--- src/rtl/bcd_div_pkg.sv ---
// Shared types and BCD helpers for the sequential BCD divider.
// Digit decode treats 4'hF as a blank key (value 0) and 4'hA..4'hE as errors.
package bcd_div_pkg;

  typedef enum logic [1:0] {IDLE, RUN, CONV, DONE} state_t;

  localparam logic [3:0] BCD_BLANK  = 4'hF;
  localparam int         BCD_MAXDIG = 4;

  function automatic logic bcd_digit_valid(input logic [3:0] nib);
    return (nib <= 4'd9) || (nib == BCD_BLANK);
  endfunction

  // Operands arrive zero-extended to BCD_MAXDIG digits; only the low ndig digits count.
  function automatic logic [13:0] bcd_to_bin(input logic [4*BCD_MAXDIG-1:0] bcd, input int ndig);
    logic [13:0] acc;
    logic [3:0]  nib;
    acc = '0;
    for (int i = BCD_MAXDIG - 1; i >= 0; i--) begin
      nib = bcd[4*i +: 4];
      if (i < ndig)
        acc = acc * 14'd10 + ((nib <= 4'd9) ? {10'd0, nib} : 14'd0);
    end
    return acc;
  endfunction

  function automatic logic bcd_any_err(input logic [4*BCD_MAXDIG-1:0] bcd, input int ndig);
    logic err;
    err = 1'b0;
    for (int i = 0; i < BCD_MAXDIG; i++)
      if (i < ndig && !bcd_digit_valid(bcd[4*i +: 4]))
        err = 1'b1;
    return err;
  endfunction

endpackage

--- src/rtl/bin2bcd_seq.sv ---
// Sequential shift-add-3 converter for two W-bit values in parallel; W cycles after i_start.
// o_done is high during the final shift cycle; results hold until the next i_start.
module bin2bcd_seq
  import bcd_div_pkg::*;
#(
  parameter int W    = 7,
  parameter int NDIG = 2
) (
  input  logic              clk,
  input  logic              rst,
  input  logic              i_start,
  input  logic [W-1:0]      i_bin_a,
  input  logic [W-1:0]      i_bin_b,
  output logic [4*NDIG-1:0] o_bcd_a,
  output logic [4*NDIG-1:0] o_bcd_b,
  output logic              o_done
);

  localparam int CW = $clog2(W + 1);

  logic [W-1:0]      r_sh_a, r_sh_b;
  logic [CW-1:0]     r_cnt;
  logic              r_busy;
  logic [4*NDIG-1:0] w_adj_a, w_adj_b;

  function automatic logic [4*NDIG-1:0] add3(input logic [4*NDIG-1:0] v);
    logic [4*NDIG-1:0] o;
    o = v;
    for (int i = 0; i < NDIG; i++)
      if (v[4*i +: 4] >= 4'd5)
        o[4*i +: 4] = v[4*i +: 4] + 4'd3;
    return o;
  endfunction

  assign w_adj_a = add3(o_bcd_a);
  assign w_adj_b = add3(o_bcd_b);
  assign o_done  = r_busy && (r_cnt == CW'(1));

  always_ff @(posedge clk) begin
    if (rst) begin
      r_sh_a  <= '0;
      r_sh_b  <= '0;
      r_cnt   <= '0;
      r_busy  <= 1'b0;
      o_bcd_a <= '0;
      o_bcd_b <= '0;
    end else if (i_start) begin
      r_sh_a  <= i_bin_a;
      r_sh_b  <= i_bin_b;
      r_cnt   <= CW'(W);
      r_busy  <= 1'b1;
      o_bcd_a <= '0;
      o_bcd_b <= '0;
    end else if (r_busy) begin
      o_bcd_a <= (w_adj_a << 1) | (4*NDIG)'(r_sh_a[W-1]);
      o_bcd_b <= (w_adj_b << 1) | (4*NDIG)'(r_sh_b[W-1]);
      r_sh_a  <= r_sh_a << 1;
      r_sh_b  <= r_sh_b << 1;
      r_cnt   <= r_cnt - CW'(1);
      if (r_cnt == CW'(1))
        r_busy <= 1'b0;
    end
  end

endmodule

--- src/rtl/bcd_divider_seq.sv ---
// Restoring BCD-operand divider: W+1 edges accept-to-result (2W+1 with BCD_DIV_BCD_OUT_EN), 1 edge on error.
// Result held in DONE until out_ready; in_ready low from accept until the result is taken.
module bcd_divider_seq
  import bcd_div_pkg::*;
#(
  parameter  int NDIG = 2,
  localparam int W    = $clog2(10**NDIG)
) (
  input  logic              clk,
  input  logic              rst,
  input  logic              in_valid,
  output logic              in_ready,
  input  logic [4*NDIG-1:0] a_bcd,
  input  logic [4*NDIG-1:0] b_bcd,
  output logic              out_valid,
  input  logic              out_ready,
  output logic [W-1:0]      quotient,
  output logic [W-1:0]      remainder,
  output logic              div_by_zero,
  output logic              bcd_err
`ifdef BCD_DIV_BCD_OUT_EN
  ,
  output logic [4*NDIG-1:0] quotient_bcd,
  output logic [4*NDIG-1:0] remainder_bcd
`endif
);

  localparam int IW = $clog2(W);

  state_t        r_state;
  logic [W-1:0]  r_a, r_b;
  logic [IW-1:0] r_idx;
  logic [W-1:0]  w_a_bin, w_b_bin;
  logic          w_err;
  logic [W:0]    w_rs, w_d;
  logic [W-1:0]  w_r_next;

  assign w_a_bin  = W'(bcd_to_bin(16'(a_bcd), NDIG));
  assign w_b_bin  = W'(bcd_to_bin(16'(b_bcd), NDIG));
  assign w_err    = bcd_any_err(16'(a_bcd), NDIG) || bcd_any_err(16'(b_bcd), NDIG);
  // Top bit of the W+1-bit difference is the borrow: set means the trial subtract failed.
  assign w_rs     = {remainder, r_a[r_idx]};
  assign w_d      = w_rs - {1'b0, r_b};
  assign w_r_next = w_d[W] ? w_rs[W-1:0] : w_d[W-1:0];

`ifdef BCD_DIV_BCD_OUT_EN
  logic              r_blank;
  logic              w_cv_start, w_cv_done;
  logic [4*NDIG-1:0] w_q_bcd, w_r_bcd;

  assign w_cv_start = (r_state == RUN) && (r_idx == '0);

  bin2bcd_seq #(.W(W), .NDIG(NDIG)) u_bin2bcd (
    .clk     (clk),
    .rst     (rst),
    .i_start (w_cv_start),
    .i_bin_a ({quotient[W-1:1], ~w_d[W]}),
    .i_bin_b (w_r_next),
    .o_bcd_a (w_q_bcd),
    .o_bcd_b (w_r_bcd),
    .o_done  (w_cv_done)
  );

  assign quotient_bcd  = r_blank ? {NDIG{BCD_BLANK}} : w_q_bcd;
  assign remainder_bcd = r_blank ? {NDIG{BCD_BLANK}} : w_r_bcd;

  always_ff @(posedge clk) begin
    if (rst)
      r_blank <= 1'b0;
    else if (in_valid && in_ready)
      r_blank <= w_err || (w_b_bin == '0);
  end
`endif

  always_ff @(posedge clk) begin
    if (rst) begin
      r_state     <= IDLE;
      r_a         <= '0;
      r_b         <= '0;
      r_idx       <= '0;
      quotient    <= '0;
      remainder   <= '0;
      div_by_zero <= 1'b0;
      bcd_err     <= 1'b0;
      out_valid   <= 1'b0;
      in_ready    <= 1'b1;
    end else begin
      case (r_state)
        IDLE: begin
          if (in_valid && in_ready) begin
            r_a         <= w_a_bin;
            r_b         <= w_b_bin;
            r_idx       <= IW'(W - 1);
            in_ready    <= 1'b0;
            bcd_err     <= w_err;
            div_by_zero <= !w_err && (w_b_bin == '0);
            if (w_err) begin
              quotient  <= '0;
              remainder <= '0;
              out_valid <= 1'b1;
              r_state   <= DONE;
            end else if (w_b_bin == '0) begin
              quotient  <= '1;
              remainder <= w_a_bin;
              out_valid <= 1'b1;
              r_state   <= DONE;
            end else begin
              quotient  <= '0;
              remainder <= '0;
              r_state   <= RUN;
            end
          end
        end
        RUN: begin
          remainder       <= w_r_next;
          quotient[r_idx] <= ~w_d[W];
          if (r_idx == '0) begin
`ifdef BCD_DIV_BCD_OUT_EN
            r_state   <= CONV;
`else
            r_state   <= DONE;
            out_valid <= 1'b1;
`endif
          end else begin
            r_idx <= r_idx - IW'(1);
          end
        end
`ifdef BCD_DIV_BCD_OUT_EN
        CONV: begin
          if (w_cv_done) begin
            r_state   <= DONE;
            out_valid <= 1'b1;
          end
        end
`endif
        DONE: begin
          if (out_ready) begin
            r_state   <= IDLE;
            out_valid <= 1'b0;
            in_ready  <= 1'b1;
          end
        end
        default: r_state <= IDLE;
      endcase
    end
  end

endmodule

--- config.mk ---
export PLATFORM = ihp-sg13g2
export DESIGN_NAME = bcd_divider_seq
export DESIGN_NICKNAME = d
export VERILOG_FILES = /design/src/rtl/bcd_div_pkg.sv /design/src/rtl/bin2bcd_seq.sv /design/src/rtl/bcd_divider_seq.sv
export SDC_FILE = /design/constraint.sdc
export NUM_CORES = 1
export LEC_CHECK = 0
export BUFFER_PORTS_ARGS = -buffer_cell sg13g2_buf_2
export CAP_MARGIN = 5
export CORE_ASPECT_RATIO = 1.25
export CORE_MARGIN = 18
export CORE_UTILIZATION = 54
export DETAILED_ROUTE_END_ITERATION = 16
export HOLD_SLACK_MARGIN = 0.02
export PLACE_DENSITY_LB_ADDON = 0.15
export SLEW_MARGIN = 20
export SYNTH_ARGS = -nofsm -noshare
export SYNTH_HDL_FRONTEND = slang
export SYNTH_SLANG_ARGS = --single-unit
--- constraint.sdc ---
create_clock -name clk -period 1.6 [get_ports clk]
set_input_delay 0.24 -clock clk [delete_from_list [all_inputs] [get_ports clk]]
set_output_delay 0.24 -clock clk [all_outputs]
set_load 0.005 [all_outputs]
==> flow_metrics.tcl, run 1 <==
set metrics [dict create \
    status "complete, but fails checks" \
    violations "negative setup slack" \
    maxSlewHeadroom_pct 90.6 \
    grt_use_total_pct 9.35 \
    start_kind "register" \
    fin_nets 595 \
    fin_area_um2 6820 \
    p_int_mw 2.52 \
    critical_path_required_ps 1710 \
    htreeDepth 3 \
    worstMarginPinSlew_ps 236 \
    worst_hold_slack_ps 206 \
    skew_ps 7.28 \
    drt_pre_antenna_iters 5 \
    swShare_pct 32.7 \
    chipHeight_um 150 \
    yosysMostFrequentCell "nor2_1" \
    routed_via_density 5.83 \
    pre_cts_ws_ps -275 \
    p_comb_share_pct 45.4 \
    core-area_um2 9940 \
    rsz0062_at_grt "true" \
    clockBufferDepth 2 \
    p_leak_nw 223 \
    ys_ff_latch 37 \
    power.total_mw 3.74 \
    hold_path.class "in -> reg" \
    crit_fanout 7 \
    critical_path_class "reg -> reg" \
    yosys.area.top_type "dfrbpq_1" \
    fin_util_pct 68.5 \
    switching_power_mw 1.22 \
    drv_fanout 0 \
    p_per_area_nw_per_um2 549 \
    avgSynthCellArea_um2 13.4 \
    ant_nets 0 \
    fillers 540 \
    syn-cell-area_um2 5600 \
    rr_worst_depth 12 \
    drc 0 \
    seqPwrFrac_pct 42.0 \
    placed_area_um2 6480 \
    drt-initial-drc-count 332 \
    dominantRegCellSynth "dfrbpq_1" \
    setup-tns-final_ps -3630 \
    globalplace.congestion 0.504 \
    num_rows 29 \
    clock_power_share_pct 12.7 \
    stdcell_count 580 \
    io_pins 38 \
    cp-end-kind "register" \
    yosysTopAreaCellShare_pct 32.3 \
    tap_cells 0 \
    grt_first_pass_wirelength_mm 20.0 \
    yosysWarningCount 1 \
    vias 3382 \
    clk_latency_ps 230 \
    max_freq_mhz 526 \
    drv_cap 0 \
    port-buffer-count 37 \
    die_x_um 127 \
    wire_per_inst_um 21.1 \
    cts-root-buf "buf_4" \
    antenna_found_initial 0 \
    finalHoldViolations 0 \
    timing.critical_path.arrival_ps 2010 \
    dpl.hpwl_mm 9.69 \
    drt-total-wl_mm 12.2 \
    cts-hold-fix-buffers 0 \
    ys_seq_area_share_pct 32.3 \
    clkSinkCount 37 \
    die_area_um2 19100 \
    grt_overflow 0 \
    grt_pass1_vias 3300 \
    ir_drop_uv 4460 \
    synth_cell_type_count 39 \
    grt_max_degree 9 \
    place_inst 553 \
    netlist_instances 419 \
    fin_crit_ps 1900 \
    netlist_top_cells_count "nor2_1 (55), a21oi_1 (46), o21ai_1 (42)" \
    antenna_cells 0 \
    cts_buffers 9 \
    start_util_pct 56.4 \
    min_delay_path_depth 3 \
    final-max-slew-violation-count 0 \
    area_growth_pct 21.6 \
    timing.final.crit_share_pct 119 \
    clk_pin_slew_ps 50 \
    cts_tree "built" \
    layout-drive-gt1-share_pct 13.3 \
    worst_slack_ps -302 \
    setup_viol 14 \
    synth_area_leaders "dfrbpq_1 (32%), a21oi_1 (7.4%), nor2_1 (7.1%), o21ai_1 (6.8%), nand2_1 (3.6%)" \
]
final cells by class:
cell class / count / area, um2 / area share [%]
clock buffers: 13 / 160 / 2.34
clock inverters: 3 / 16.3 / 0.240
inverters: 18 / 98.0 / 1.44
multi-input cells: 330 / 3280 / 48.1
flip-flops and latches: 37 / 1810 / 26.6
tie cells: 37 / 269 / 3.94
repair buffers: 142 / 1180 / 17.4
power groups by stage:
stage | sequential (mW) | combinational [mW] | clock, mW
global route | 1.59 | 1.85 | 0.526
floorplan | 1.57 | 1.08 | 0
finish | 1.57 | 1.70 | 0.474
global placement | 1.58 | 1.40 | 0
detailed placement | 1.59 | 1.44 | 0
CTS | 1.57 | 1.66 | 0.480
layout by cell type, fill, tap and decap left out, drive strengths merged:
| cell | Yosys | final |
|---|---|---|
| a21o | 7 | 7 |
| a21oi | 48 | 48 |
| a221oi | 12 | 12 |
| a22oi | 6 | 6 |
| and2 | 13 | 13 |
| and3 | 2 | 2 |
| and4 | 1 | 1 |
| buf | 33 | 155 |
| dfrbpq | 37 | 37 |
| inv | 18 | 21 |
| mux2 | 7 | 7 |
| nand2 | 28 | 28 |
| nand2b | 16 | 16 |
| nand3 | 16 | 16 |
| nand3b | 8 | 8 |
| nand4 | 2 | 2 |
| nor2 | 55 | 55 |
| nor2b | 16 | 16 |
| nor3 | 17 | 17 |
| nor4 | 9 | 9 |
| o21ai | 42 | 42 |
| or2 | 9 | 9 |
| or3 | 1 | 1 |
| or4 | 2 | 2 |
| tiehi | 1 | 37 |
| xnor2 | 8 | 8 |
| xor2 | 5 | 5 |
worst max-delay path: stages (launching register included):
cell      delay (ps)
dfrbpq_2         200
mux2_1           170
or2_1            100
a221oi_1         170
buf_2            140
o21ai_1          110
buf_1            100
o21ai_1          120
a21oi_2           60
or4_2            290
buf_8            110
nor4_2           140
nor4_2            70
sequential cells by signal, summed over array words and instances (netlist names):
register     flops
div_by_zero      1
r_b              7
in_ready         1
out_valid        1
remainder        7
r_idx            3
bcd_err          1
r_a              7
quotient         7
r_state          2
final timing paths:
path               start            to  slack (ps)
max             r_idx[2]  remainder[1]        -300
min             b_bcd[0]        r_b[0]         210
max reg2reg     r_idx[2]  remainder[1]        -300
min reg2reg  div_by_zero   div_by_zero         310
logic make-up (layout without fill, tap and decap cells):
kind of cell / count (synthesis) / count (layout) / synth area share (%)
compound gates: 115 / 115 / 20.6
xor+xnor: 13 / 13 / 3.37
buf+inv: 51 / 176 / 9.74
flops: 37 / 37 / 32.3
mux: 7 / 7 / 2.30
other cells: 1 / 37 / 0.129
simple gates: 195 / 195 / 31.5
metal layers:
layer | up-vias | GRT usage, % | wire length (um)
Metal5 | - | 0 | 0
Metal4 | 0 | 0.403 | 692
Metal3 | 119 | 12.6 | 4910
Metal2 | 1508 | 26.2 | 6630
Metal1 | 1755 | - | -
timing repair:
action                                  in CTS  in global routing
resized for setup                            8                  1
setup buffers                               13                  1
pin swaps                                   22                 15
endpoints found under the setup margin      14                 14
Note: power is estimated with default switching activity, not from simulation.
==> run 2, diff against run 1 <==
--- a/config.mk
+++ b/config.mk
@@ -13,7 +13,8 @@
 export DETAILED_ROUTE_END_ITERATION = 16
 export HOLD_SLACK_MARGIN = 0.02
 export PLACE_DENSITY_LB_ADDON = 0.15
-export SLEW_MARGIN = 20
+export SETUP_SLACK_MARGIN = 0.5
+export SLEW_MARGIN = 15
 export SYNTH_ARGS = -nofsm -noshare
 export SYNTH_HDL_FRONTEND = slang
 export SYNTH_SLANG_ARGS = --single-unit
==> flow_metrics.tcl, run 2 (synthesis results as in run 1) <==
set metrics [dict create \
    status "complete, but fails checks" \
    violations "negative setup slack" \
    dpl.hpwl_mm 9.52 \
    critical_path_class "reg -> reg" \
    clkSinkCount 37 \
    grt_use_total_pct 9.34 \
    chipHeight_um 150 \
    fin_crit_ps 1870 \
    core-area_um2 9940 \
    routed_via_density 5.72 \
    clockBufferDepth 2 \
    cts-root-buf "buf_4" \
    timing.critical_path.arrival_ps 1970 \
    reg2reg_slack_ps -270 \
    area_growth_pct 32.4 \
    fin_util_pct 74.6 \
    grt_overflow 0 \
    cts-hold-fix-buffers 0 \
    drt-initial-drc-count 294 \
    drv_fanout 0 \
    grt_first_pass_wirelength_mm 19.8 \
    die_area_um2 19100 \
    clk_latency_ps 230 \
    start_util_pct 56.4 \
    critPathLaunch "r_idx[2]" \
    antenna_cells 0 \
    max_freq_mhz 535 \
    rr_startpoint "r_idx[2]" \
    cp-endpoint "remainder[1]" \
    final_common_cell "buf_1" \
    cts_tree "built" \
    fin_nets 616 \
    drt_pre_antenna_iters 4 \
    critical_path_required_ps 1700 \
    rr_worst_depth 13 \
    grt_pass1_vias 3259 \
    timing.final.crit_share_pct 117 \
    path_cells "buf_2, nand2b_1, a21oi_1, a221oi_1, buf_2, buf_1, a221oi_1, and2_1, a221oi_1, or4_2, buf_2, nor4_2, nor4_2" \
    grt_max_degree 9 \
    tap_cells 0 \
    layout-drive-gt1-share_pct 21.6 \
    crit_fanout 4 \
    layout_common_cells "buf_1 (87), buf_2 (61), nor2_1 (45)" \
    io_pins 38 \
    worstMarginPinSlew_ps 242 \
    ir_drop_uv 3360 \
    clk_pin_slew_ps 40 \
    p_per_area_nw_per_um2 506 \
    cts_buffers 9 \
    drv_cap 0 \
    final-max-slew-violation-count 0 \
    cp-end-kind "register" \
    skew_ps 6.29 \
    drc 0 \
    port-buffer-count 37 \
    r2r-end "remainder[1]" \
    antenna_found_initial 0 \
    finalHoldViolations 0 \
    globalplace.congestion 0.490 \
    die_x_um 127 \
    maxSlewHeadroom_pct 90.3 \
    crit_slowest_cell "or4_2" \
    wire_per_inst_um 21.0 \
    ant_nets 0 \
    p_leak_nw 205 \
    hold_path.class "in -> reg" \
    fillers 489 \
    slowest_delay_ps 290 \
    worst_slack_ps -270 \
    pre_cts_ws_ps -247 \
    vias 3439 \
    rsz0062_at_grt "true" \
    num_rows 29 \
    htreeDepth 3 \
    drt-total-wl_mm 12.6 \
    setup_viol 14 \
    start_kind "register" \
]
-- run 2: cell types whose count changed in the layout (fill, tap and decap cells not counted), moves of 5 or more --
cell    before  now
buf_8        4    9
buf_2       44   61
buf_16       0    6
buf_1       97   87
nor2_2       1   10
nor2_1      54   45
-- run 2: how the worst min path moves through the flow --
stage          cells after the start        start  slack (ps)           to
6_report                           3     b_bcd[0]         260       r_b[0]
5_1_grt                            3    out_ready         240     in_ready
4_1_cts                            3     b_bcd[0]         200       r_b[0]
3_5_place_dp                       2  div_by_zero         300  div_by_zero
3_3_place_gp                       2  div_by_zero         290  div_by_zero
2_1_floorplan                      2       r_a[0]         280       r_a[0]
-- run 2: layout make-up --
type	count	area, um2	share of cell area [%]
multi-input cells	330	3360	45.3
clock buffers	13	160	2.15
inverters	18	98.0	1.32
flip-flops and latches	37	1820	24.5
repair buffers	163	1700	22.9
clock inverters	3	16.3	0.220
tie cells	37	269	3.62
-- run 2: critical path, delay by kind of cell (launching register included) --
kind / cells / cell delay [ps]
and+or+nand+nor: 5 / 710
AOI/OAI and AO/OA: 4 / 460
DFF: 1 / 200
buffers and inverters: 4 / 380
-- run 2: layer usage --
metal | track usage [%] | wire [um] | vias up
Metal1 | - | - | 1800
Metal2 | 26.4 | 6980 | 1494
Metal3 | 12.5 | 4800 | 145
Metal4 | 0.328 | 859 | 0
Metal5 | 0 | 0 | -
-- run 2: timing repair --
item                       in CTS  in global routing
gates cloned                    0                  0
gates resized for setup        35                 34
setup buffers                  20                 11
pin swaps                      44                 36
setup endpoints to repair      33                 34
-- run 2: metrics by stage --
stage	setup TNS, ps	instances	hold WS [ps]	total power, mW	instance area, um2
3_5_place_dp	-2390	554	297	3.01	6520
3_3_place_gp	-1570	554	290	2.98	6520
4_1_cts	-2160	590	204	3.64	7140
5_1_grt	-4870	601	239	3.99	7420
2_1_floorplan	-637	455	277	2.67	5980
6_report	-3060	601	255	3.76	7420
-- run 2: power breakdown --
group	switching [mW]	total, mW	internal (mW)
logic	0.881	1.72	0.844
registers	0.0906	1.57	1.48
clock network	0.222	0.462	0.240
total	1.19	3.76	2.56
==> run 3, diff against run 2 <==
--- a/config.mk
+++ b/config.mk
@@ -12,7 +12,7 @@
 export CORE_UTILIZATION = 54
 export DETAILED_ROUTE_END_ITERATION = 16
 export HOLD_SLACK_MARGIN = 0.02
-export PLACE_DENSITY_LB_ADDON = 0.15
+export PLACE_DENSITY_LB_ADDON = 0.12
 export SETUP_SLACK_MARGIN = 0.5
 export SLEW_MARGIN = 15
 export SYNTH_ARGS = -nofsm -noshare
==> flow_metrics.tcl, run 3 (synthesis results as in run 1) <==
set metrics [dict create \
    ant_nets 0 \
    timing.final.crit_share_pct 114 \
    max_freq_mhz 550 \
    clockBufferDepth 2 \
    final-max-slew-violation-count 0 \
    slowest_delay_ps 220 \
    start_util_pct 56.4 \
    path_cells "mux2_1, or2_1, a221oi_1, buf_2, o21ai_1, or2_1, a221oi_1, buf_1, nor4_2, buf_4, buf_8, mux2_1, nor2_2" \
    htreeDepth 3 \
    die_area_um2 19100 \
    ir_drop_uv 5620 \
    critPathLaunch "r_idx[2]" \
    clk_latency_ps 220 \
    clock_power_share_pct 11.7 \
    drc 0 \
    multi_input_area_um2 3420 \
    tap_cells 0 \
    crit_family "buffers and inverters" \
    rr_worst_depth 13 \
    wl_metal2_mm 6.85 \
    placed_area_um2 6500 \
    violations "negative setup slack" \
    timing.critical_path.arrival_ps 1920 \
    drv_cap 0 \
    drt_pre_antenna_iters 4 \
    layout-drive-gt1-share_pct 22.0 \
    final_common_cell "buf_1" \
    cp.buffers_inverters 4 \
    cp-end-kind "register" \
    r2r-end "quotient[2]" \
    dpl.hpwl_mm 9.55 \
    die_x_um 127 \
    io_pins 38 \
    grt_max_degree 9 \
    wire_per_inst_um 20.8 \
    antenna_cells 0 \
    grt_first_pass_wirelength_mm 20.1 \
    antenna_found_initial 0 \
    cts-root-buf "buf_4" \
    start_kind "register" \
    stdcell_count 601 \
    p_comb_share_pct 47.9 \
    wl_metal4_um 725 \
    clk_pin_slew_ps 40 \
    area_growth_pct 33.9 \
    worst_slack_ps -220 \
    fin_crit_ps 1820 \
    crit_fanout 5 \
    fin_area_um2 7510 \
    wl_metal3_mm 4.81 \
    rr_startpoint "r_idx[2]" \
    clkSinkCount 37 \
    globalplace.congestion 0.482 \
    rsz0062_at_grt "true" \
    cts_tree "built" \
    chipHeight_um 150 \
    seqPwrFrac_pct 40.4 \
    grt_overflow 0 \
    layout_common_cells "buf_1 (95), buf_2 (48), nor2_1 (44)" \
    critical_path_class "reg -> reg" \
    grt_use_total_pct 9.31 \
    hp-start "b_bcd[0]" \
    fin_nets 616 \
    drt-initial-drc-count 335 \
    swShare_pct 31.4 \
    setup_viol 14 \
    worstMarginPinSlew_ps 222 \
    p_int_mw 2.68 \
    hold_path.class "in -> reg" \
    drv_fanout 0 \
    status "complete, but fails checks" \
    core-area_um2 9940 \
    switching_power_mw 1.22 \
    p_leak_nw 201 \
    crit_slowest_cell "dfrbpq_2" \
    vias 3488 \
    cts-hold-fix-buffers 0 \
    num_rows 29 \
    port-buffer-count 37 \
    finalHoldViolations 0 \
    drt-total-wl_mm 12.5 \
    fillers 472 \
    skew_ps 6.32 \
    p_per_area_nw_per_um2 520 \
    cp-endpoint "quotient[2]" \
    regArea_um2 1820 \
    path_depth 13 \
    routed_via_density 5.80 \
    maxSlewHeadroom_pct 91.2 \
    reg2reg_slack_ps -220 \
    place_inst 553 \
    grt_pass1_vias 3381 \
    cts_buffers 9 \
    critical_path_required_ps 1700 \
]
==> run 3: cell types whose count changed in the layout (fill, tap and decap cells not counted), moves of 5 or more <==
| cell | delta |
|---|---|
| buf_1 | +8 |
| buf_2 | -13 |
| nor3_1 | -5 |
| nor3_2 | +5 |
| buf_8 | +5 |
==> run 3: how the worst min path moves through the flow <==
stage / endpoint / slack, ps / cells past startpoint
CTS: r_b[0] / 210 / 3
floorplan: r_a[0] / 280 / 2
finish: r_b[0] / 220 / 3
global placement: div_by_zero / 300 / 2
global route: r_b[0] / 200 / 3
detailed placement: div_by_zero / 300 / 2
==> run 3: repair_timing <==
item | CTS | global route
pin swaps | 37 | 42
gates resized for setup | 37 | 36
setup buffers | 23 | 9
setup endpoints to repair | 33 | 32
endpoints found under the hold margin | 0 | 0
==> run 3: layout make-up <==
type                            instances  area share (%)
Clock buffer                           13            2.13
Clock inverter                          3           0.218
Inverter                               18            1.33
Multi-Input combinational cell        330            45.5
Sequential cell                        37            24.2
Tie cell                               37            3.58
Timing Repair Buffer                  163            23.0
==> run 3: power by group through the flow <==
stage,sequential (mW),combinational (mW),clock [mW]
final,1.58,1.87,0.457
after global routing,1.60,2.04,0.519
after CTS,1.57,1.73,0.472
after detailed placement,1.59,1.43,0
after global placement,1.58,1.40,0
after floorplan,1.57,1.10,0
==> run 3: metrics by stage <==
stage	util [%]	setup slack (ps)	hold WS (ps)	setup TNS (ps)	power [mW]
floorplan	-	-94.8	277	-637	2.67
global placement	65.3	-178	298	-1960	2.98
detailed placement	65.3	-234	301	-2520	3.01
CTS	72.5	-215	212	-2580	3.77
global route	75.5	-352	205	-4470	4.15
finish	75.5	-220	223	-2710	3.90
==> run 3: worst min-delay path: stages <==
cell     delay, ps
buf_2           70
nand3_1         40
a21oi_1         50
==> run 3: routing by layer <==
metal | share of wire, % | up-vias | GRT usage, %
Metal1 | - | 1803 | -
Metal5 | 0.68 | - | 0
Metal4 | 5.8 | 6 | 0.353
Metal3 | 39 | 126 | 12.8
Metal2 | 55 | 1553 | 25.8
